**config.mk**
```make
export PLATFORM = ihp-sg13g2
export DESIGN_NAME = args_plus_arb
export DESIGN_NICKNAME = d
export VERILOG_FILES = /design/src/rtl/args_plus_arb.sv
export SDC_FILE = /design/constraint.sdc
export NUM_CORES = 1
export LEC_CHECK = 0
export ABC_AREA = 1
export BUFFER_PORTS_ARGS = -buffer_cell sg13g2_buf_2
export CORE_UTILIZATION = 55
export DETAILED_ROUTE_END_ITERATION = 16
export PLACE_DENSITY = 0.9
export RECOVER_POWER = 100
export SETUP_SLACK_MARGIN = 0.02
export SLEW_MARGIN = 15
export SYNTH_ARGS = -nofsm -noshare
export SYNTH_HDL_FRONTEND = slang
export SYNTH_SLANG_ARGS = --single-unit
```
**constraint.sdc**
```tcl
create_clock -name clk -period 2 [get_ports clk]
set_clock_uncertainty 0.05 [all_clocks]
set_input_delay 0.2 -clock clk [delete_from_list [all_inputs] [get_ports clk]]
set_output_delay 0.2 -clock clk [all_outputs]
set_load 0.1 [all_outputs]
```
**src/rtl/args_plus_arb.sv**
```systemverilog
// args_plus_arb: round-robin scheduler sharing one pipelined N-input adder
// tree among R requesters. Requester IDs ride a tag pipeline matched to the
// tree latency, and results drain through a credit-protected output FIFO, so
// downstream back-pressure never drops a sum.
//
// Ports:
//   clk, rst          clock, asynchronous active-high reset
//   req_valid[R]      per-requester request valid
//   req_data[R*W*N]   requester i at [i*W*N +: W*N], argument k at [k*W +: W]
//   req_ready[R]      combinational grant (one-hot or zero)
//   out_valid         FIFO head holds a result
//   out_ready         consumer accepts the head
//   out_sum[W+WP]     unsigned sum of the N arguments
//   out_id[IW]        originating requester index
//   busy              any tag in flight or FIFO non-empty
module args_plus_arb #(
    parameter int unsigned W = 10,
    parameter int unsigned N = 9,
    parameter int unsigned R = 4
) (
    input  logic                        clk,
    input  logic                        rst,
    input  logic [R-1:0]                req_valid,
    input  logic [R*W*N-1:0]            req_data,
    output logic [R-1:0]                req_ready,
    output logic                        out_valid,
    input  logic                        out_ready,
    output logic [W+$clog2(N)-1:0]      out_sum,
    output logic [$clog2(R)-1:0]        out_id,
    output logic                        busy
);

    localparam int unsigned WP  = $clog2(N);
    localparam int unsigned LAT = WP + 1;
    localparam int unsigned D   = LAT + 2;
    localparam int unsigned IW  = $clog2(R);
    localparam int unsigned SW  = W + WP;
    localparam int unsigned NP  = 1 << WP;
    localparam int unsigned CW  = $clog2(D + 1);
    localparam int unsigned PW  = $clog2(D);

    // Arbiter / credit state
    logic [IW-1:0]          last_q, last_d;
    logic [CW-1:0]          cnt_q, cnt_d;
    logic                   busy_q, busy_d;

    // Tag pipeline: valids are reset, ids are not
    logic [LAT-1:0]           tag_vld_q, tag_vld_d;
    logic [LAT-1:0][IW-1:0]   tag_id_q, tag_id_d;

    // Adder tree stored as a heap: node i sums nodes 2i and 2i+1, leaves at NP..2NP-1
    logic [SW-1:0]          tree_q [2*NP-1:1];
    logic [SW-1:0]          tree_d [2*NP-1:1];

    // Output FIFO
    logic [SW-1:0]          fifo_sum_q [D];
    logic [IW-1:0]          fifo_id_q  [D];
    logic [PW-1:0]          rd_ptr_q, rd_ptr_d;
    logic [PW-1:0]          wr_ptr_q, wr_ptr_d;
    logic [CW-1:0]          occ_q, occ_d;
    logic                   out_valid_q, out_valid_d;

    // Combinational control
    logic                   sel_vld;
    logic [IW-1:0]          sel_idx;
    int unsigned            scan_idx;
    logic [W*N-1:0]         sel_data;
    logic [NP*W-1:0]        sel_pad;
    logic                   pop;
    logic                   acc;
    logic                   wr;

    // Round-robin scan starting just after the last granted requester
    always_comb begin
        sel_vld  = 1'b0;
        sel_idx  = '0;
        scan_idx = 0;
        for (int unsigned off = 1; off <= R; off++) begin
            scan_idx = (32'(last_q) + off) % R;
            if (!sel_vld && req_valid[IW'(scan_idx)]) begin
                sel_vld = 1'b1;
                sel_idx = IW'(scan_idx);
            end
        end
    end

    // Issue control; a same-cycle pop frees a credit when the pool is full
    always_comb begin
        pop       = out_valid_q & out_ready;
        acc       = !rst && sel_vld && ((cnt_q < CW'(D)) || pop);
        req_ready = acc ? (R'(1) << sel_idx) : '0;
        wr        = tag_vld_q[LAT-1];
        sel_data  = req_data[32'(sel_idx)*(W*N) +: W*N];
        sel_pad   = (NP*W)'(sel_data);
    end

    // Tree leaves take the selected vector (zero-padded to a power of two)
    for (genvar k = 0; k < NP; k++) begin : g_leaf
        assign tree_d[NP+k] = SW'(sel_pad[k*W +: W]);
    end

    for (genvar i = 1; i < NP; i++) begin : g_node
        assign tree_d[i] = tree_q[2*i] + tree_q[2*i+1];
    end

    // Next-state for arbiter, credit, tags and FIFO bookkeeping
    always_comb begin
        last_d      = last_q;
        cnt_d       = cnt_q;
        occ_d       = occ_q;
        rd_ptr_d    = rd_ptr_q;
        wr_ptr_d    = wr_ptr_q;
        tag_vld_d   = {tag_vld_q[LAT-2:0], acc};
        tag_id_d    = {tag_id_q[LAT-2:0], sel_idx};

        if (acc) begin
            last_d = sel_idx;
        end

        case ({acc, pop})
            2'b10:   cnt_d = cnt_q + CW'(1);
            2'b01:   cnt_d = cnt_q - CW'(1);
            default: cnt_d = cnt_q;
        endcase

        case ({wr, pop})
            2'b10:   occ_d = occ_q + CW'(1);
            2'b01:   occ_d = occ_q - CW'(1);
            default: occ_d = occ_q;
        endcase

        if (wr) begin
            wr_ptr_d = (wr_ptr_q == PW'(D - 1)) ? '0 : wr_ptr_q + PW'(1);
        end
        if (pop) begin
            rd_ptr_d = (rd_ptr_q == PW'(D - 1)) ? '0 : rd_ptr_q + PW'(1);
        end

        out_valid_d = (occ_d != '0);
        busy_d      = (cnt_d != '0);
    end

    // Control state with asynchronous reset
    always_ff @(posedge clk or posedge rst) begin
        if (rst) begin
            last_q      <= IW'(R - 1);
            cnt_q       <= '0;
            occ_q       <= '0;
            rd_ptr_q    <= '0;
            wr_ptr_q    <= '0;
            tag_vld_q   <= '0;
            out_valid_q <= 1'b0;
            busy_q      <= 1'b0;
        end else begin
            last_q      <= last_d;
            cnt_q       <= cnt_d;
            occ_q       <= occ_d;
            rd_ptr_q    <= rd_ptr_d;
            wr_ptr_q    <= wr_ptr_d;
            tag_vld_q   <= tag_vld_d;
            out_valid_q <= out_valid_d;
            busy_q      <= busy_d;
        end
    end

    // Datapath: tree, tag ids and FIFO storage carry no reset
    always_ff @(posedge clk) begin
        tree_q   <= tree_d;
        tag_id_q <= tag_id_d;
        if (wr) begin
            fifo_sum_q[wr_ptr_q] <= tree_q[1];
            fifo_id_q[wr_ptr_q]  <= tag_id_q[LAT-1];
        end
    end

    assign out_valid = out_valid_q;
    assign busy      = busy_q;
    assign out_sum   = fifo_sum_q[rd_ptr_q];
    assign out_id    = fifo_id_q[rd_ptr_q];

endmodule

```
## After elaboration in Yosys (flattened, before gate mapping)

Memories as Yosys holds them, arrays and structs flattened.
Index checks and enable logic that the tools add are counted.

- Muxes and demuxes: 23
- Reductions and logical operators: 12
- Bitwise logic cells: 1
- Equality and inequality tests: 6
- Order comparisons: 5
- Add/subtract/negate cells: 18
- Multipliers: 1
- Shift-type cells: 2

Operator list:

| cell | number |
|---|---|
| $shiftx 360x10->90 | 1 |
| $add 10x10->11 | 4 |
| $add 11x11->12 | 2 |
| $add 14x10->14 | 1 |
| $add 14x14->14 | 1 |
| $add 3x1->3 const B | 4 |
| $lt 2x3->1 const B | 4 |
| $pmux 3 s2 | 2 |
| $mux 1 | 10 |
| $bmux 1 s2 | 4 |
| $mul 2x6->8 const B | 1 |
| $mux 2 | 4 |
| $eq 3x3->1 const B | 2 |
| $mux 3 | 2 |
| $reduce_bool 3->1 | 2 |
| $sub 3x1->3 const B | 2 |
| $logic_and 1x1->1 | 5 |
| $add 2x1->2 const B | 2 |
| $add 2x2->2 const B | 2 |
| $eq 2x1->1 const B | 2 |
| $eq 2x2->1 const B | 2 |
| $logic_not 1->1 | 4 |
| $mux 4 | 1 |
| $shl 1x2->4 const A | 1 |
| other kinds (3) | 3 |

- Register bits after elaboration: 251
- Memory bits (writable): 112
- Memories kept: 2
- Word-level logic and storage cells: 103
- Input bits: 367

Memories:

| name | depth | width | read ports | clocked after Yosys merged registers in | write ports | RTL line | RTL |
|---|---|---|---|---|---|---|---|
| fifo_sum_q | 7 | 14 | 1 | 0 | 1 | 56 | `logic [SW-1:0] fifo_sum_q [D];` |
| fifo_id_q | 7 | 2 | 1 | 0 | 1 | 57 | `logic [IW-1:0] fifo_id_q [D];` |

## Logic depth before layout (Yosys ltp)

- Depth in word-level cells: 18
- Gate-level depth with buffers: 17
- Mapped depth without buffers: 17

## Worst setup path after synthesis

No wires, ideal clock.

- Kind: register to output
- Start point: reg out_valid_q, in the netlist out_valid
- End point: out req_ready[1]
- Stages on the path, launching flop included: 7
- Path slack: -190 ps
- Arrival time: 1,940 ps
- Buffers on the path: 1
- Cell sequence: dfrbpq_1 > nand2_1 > nand4_1 > nor2b_1 > buf_2 > inv_1 > nor3_1

- Longest elaborated chain between the ends: 4

RTL lines:

| element | RTL line | RTL |
|---|---|---|
| start: declaration | 61 | `logic out_valid_q, out_valid_d;` |
| start signal: assignment | 161 | `out_valid_q <= out_valid_d;` |
| $and 1x1->1 | 89 | `pop = out_valid_q & out_ready;` |
| $logic_or 1x1->1 | 90 | `acc = !rst && sel_vld && ((cnt_q < CW'(D)) \|\| pop);` |
| $logic_and 1x1->1 | 90 |  |
| named net acc | 70 | `logic acc;` |
| $mux 4 | 91 | `req_ready = acc ? (R'(1) << sel_idx) : '0;` |
| end: declaration | 25 | `output logic [R-1:0] req_ready,` |

The timed path passes the listed nets, and every way through them passes these cells.

## Worst setup path in the final report

- Start point: reg last_q[0]
- End point: out req_ready[1]

- Longest elaborated chain between the ends: 16

RTL lines:

| element | RTL line | RTL |
|---|---|---|
| start: declaration | 43 | `logic [IW-1:0] last_q, last_d;` |
| start signal: assignment | 146 | `last_q <= IW'(R - 1);` |
| start signal: assignment | 155 | `last_q <= last_d;` |
| $add 2x1->2 | 79 | `scan_idx = (32'(last_q) + off) % R;` |
| $bmux 1 s2 | 80 | `if (!sel_vld && req_valid[IW'(scan_idx)]) begin` |
| $mux 1 (implied by the code) | 80 |  |
| $mux 1 | 80 |  |
| $logic_not 1->1 | 80 |  |
| $logic_and 1x1->1 | 80 |  |
| $mux 1 | 80 |  |
| $logic_not 1->1 | 80 |  |
| $logic_and 1x1->1 | 80 |  |
| $mux 1 | 80 |  |
| $logic_not 1->1 | 80 |  |
| $logic_and 1x1->1 | 80 |  |
| $mux 1 | 80 |  |
| $logic_and 1x1->1 (2 in a row) | 90 |  |
| $mux 4 * | 91 |  |

Every way passes the cells marked *; elsewhere a longest branch is shown, timed or not. The select of a mux whose other input is x is not followed.

==> metrics.yaml <==
fin_tns_setup_ps: 0
fillCellCount: 2182
grtUsageTotal_pct: 11.91
synthCells: 1720
required_ps: 1750
dieWidth_um: 271.1
ys_top_cells_by_count: "nand2_1, dfrbpq_1, a22oi_1"
area.growth.synth_to_final_pct: 28.89
synth_top_area_cell: "dfrbpq_1"
nets: 2936
die_h_um: 271.1
vias: 15210
relSlewSlack_pct: 83.06
path_clk_slew_ps: 30
outcome: "finished, final reports clean"
worst_pin_slew_ps: 424.7
cts.path.max_buffers: 3
critical_path_class: "reg -> out"
yosys.area.top_type_share_pct: 57.24
gp_congestion: 0.7087
num_rows: 62
taps: 0
finalCritPeriodShare_pct: 99.97
dp_slack_ps: -60.22
drive_gt1_share_pct: 21.08
wire_per_inst_um: 27.06
seq_area_frac_synth_pct: 57.24
min_period_ps: 1999
drtIter0Drc: 1089
start_kind: "flip-flop"
max_cap_viol_count: 0
dp_hpwl_mm: 51.98
antenna_found_initial: 0
syn_area_um2: 30650
grt_first_pass_wirelength_mm: 103.2
cp-end-kind: "output pin"
crit_path_max_fanout: 7
first_global_vias: 14920
synthSimpleGateAreaFrac_pct: 17.21
start_util_pct: 55.49
slew_violations: 0
htreeDepth: 3
antenna_cells: 0
die_area_um2: 73470
ys_ff_latch: 358
synth.area.top_cells: "dfrbpq_1, nand2_1, a22oi_1, o21ai_1, xor2_1"
remaining_drc_errors: 0
post_synth_num_cell_types: 33
synth-xor-area-share_pct: 5.732
cts_root_buffer: "buf_8"
synth_most_common_cell: "nand2_1"
path_cells: "inv_8, nand2b_1, o21ai_1, inv_1, a21oi_2, inv_2, nor4_2, nand3b_1, nand2_2, buf_1, nor3_2, buf_8"
utilization_pct: 71.52
final_antenna_net_count: 0
cts_tree: "built"
crit_path_top_delay_cell: "dfrbpq_2"
path_delay_family: "simple AND/OR/NAND/NOR gates"
numCtsBuffers: 54
boundaryPins: 389
placement.io_buffers: 388
rsz0062_at_grt: "true"
first_pass_iters: 7
via_per_inst: 5.916
worstPathArrival_ps: 1750
synth_comb_area_leader: "simple AND/OR/NAND/NOR gates"
setup_slack_ps: 0.6973
fmax_mhz: 500.2
synth_warnings: 1
synth-compound-area-share_pct: 13.62
core_um2: 55230
synthFlopType: "dfrbpq_1"
routed_wl_mm: 69.57
path_buf_inv: 5
grt_remaining_overflow: 0
clock_latency_ps: 320
setup_viol_count_final: 0
synth_mux_area_share_pct: 0
grt_max_degree: 9
syn-mean-instance-area_um2: 17.82
min_path_type: "in -> reg"
drv_fanout: 0
cts.sinks: 358
cp_slowest_stage_delay_ps: 230
hold_viol_final: 0
[path summary, 6_finish.rpt]
check | start | to | slack [ps] | cells after the start
max | last_q[0] | req_ready[1] | 0.7 | 12
min | req_data[19] | tree_q[233] | 30 | 3
max reg2reg | last_q[0] | tree_q[312] | 40 | 16
min reg2reg | tree_q[71] | tree_q[29] | 140 | 0
max in group asynchronous | rst | tag_vld_q[3] | 1270 | 4
min in group asynchronous | rst | cnt_q[2] | 130 | 2
[tightest hold or removal path: stages]
cell and delay, ps:
buf_2 50, a22oi_1 50, nand2_1 30
[timing repair]
item,in CTS,in global routing
hold buffers,5,2
hold endpoints to repair,5,2
setup buffers,4,11
pin swaps,2,14
endpoints found under the setup margin,44,87
resized for setup,3,70
[cells in the final DEF (no fill, tap or decap), drive strengths merged]
master         n
nand3         48
buf          593
a21o          18
dfrbpq       358
nor2          42
xnor2         42
nand2        484
o21ai        150
dlygate4sd3    7
tiehi        337
and2           2
or2           22
nor3           5
nand3b         4
inv           74
a21oi         47
nand4          4
nor4           1
xor2          79
nand2b        39
nor2b         17
a22oi        198
[registers in the layout, indices dropped and copies added (netlist names), 5 cells and up]
| register | flops |
|---|---|
| fifo_id_q | 14 |
| fifo_sum_q | 98 |
| tag_id_d | 8 |
| tag_vld_q | 5 |
| tree_q | 215 |
[metrics by stage]
| step | area (µm²) | hold slack, ps | cells |
|---|---|---|---|
| after floorplan | 33090 | 133.6 | 2056 |
| after global placement | 36610 | 134.6 | 2491 |
| after detailed placement | 36610 | 134.2 | 2491 |
| after CTS | 39170 | 0.04327 | 2558 |
| after global routing | 39500 | 1.246 | 2571 |
| final | 39500 | 32.36 | 2571 |
[logic make-up (layout without fill, tap and decap cells)]
logic type / after synthesis / in the layout
AND/OR/NAND/NOR: 668 / 668
other: 1 / 337
AO/OA/AOI/OAI: 413 / 413
flip-flops: 358 / 358
buffers and inverters: 159 / 674
XOR/XNOR: 121 / 121
[cell type report]
| cell class | count | area [µm²] | area share [%] |
|---|---|---|---|
| Sequential cell | 358 | 17540 | 44.40 |
| Multi-Input combinational cell | 1202 | 11200 | 28.35 |
| Timing Repair Buffer | 543 | 5499 | 13.92 |
| Tie cell | 337 | 2446 | 6.191 |
| Clock buffer | 57 | 2390 | 6.049 |
| Inverter | 73 | 420.9 | 1.066 |
| Clock inverter | 1 | 7.258 | 0.01837 |
[metal layers]
layer | track usage [%] | routed length, µm | part of all wire [%]
Metal2 | 29.52 | 34510 | 50
Metal3 | 18.01 | 28940 | 42
Metal4 | 1.385 | 5969 | 8.6
Metal5 | 0 | 158 | 0.23
Power is not shown: default switching activity piles up to over one toggle a cycle in this logic, so the estimate is an artifact.
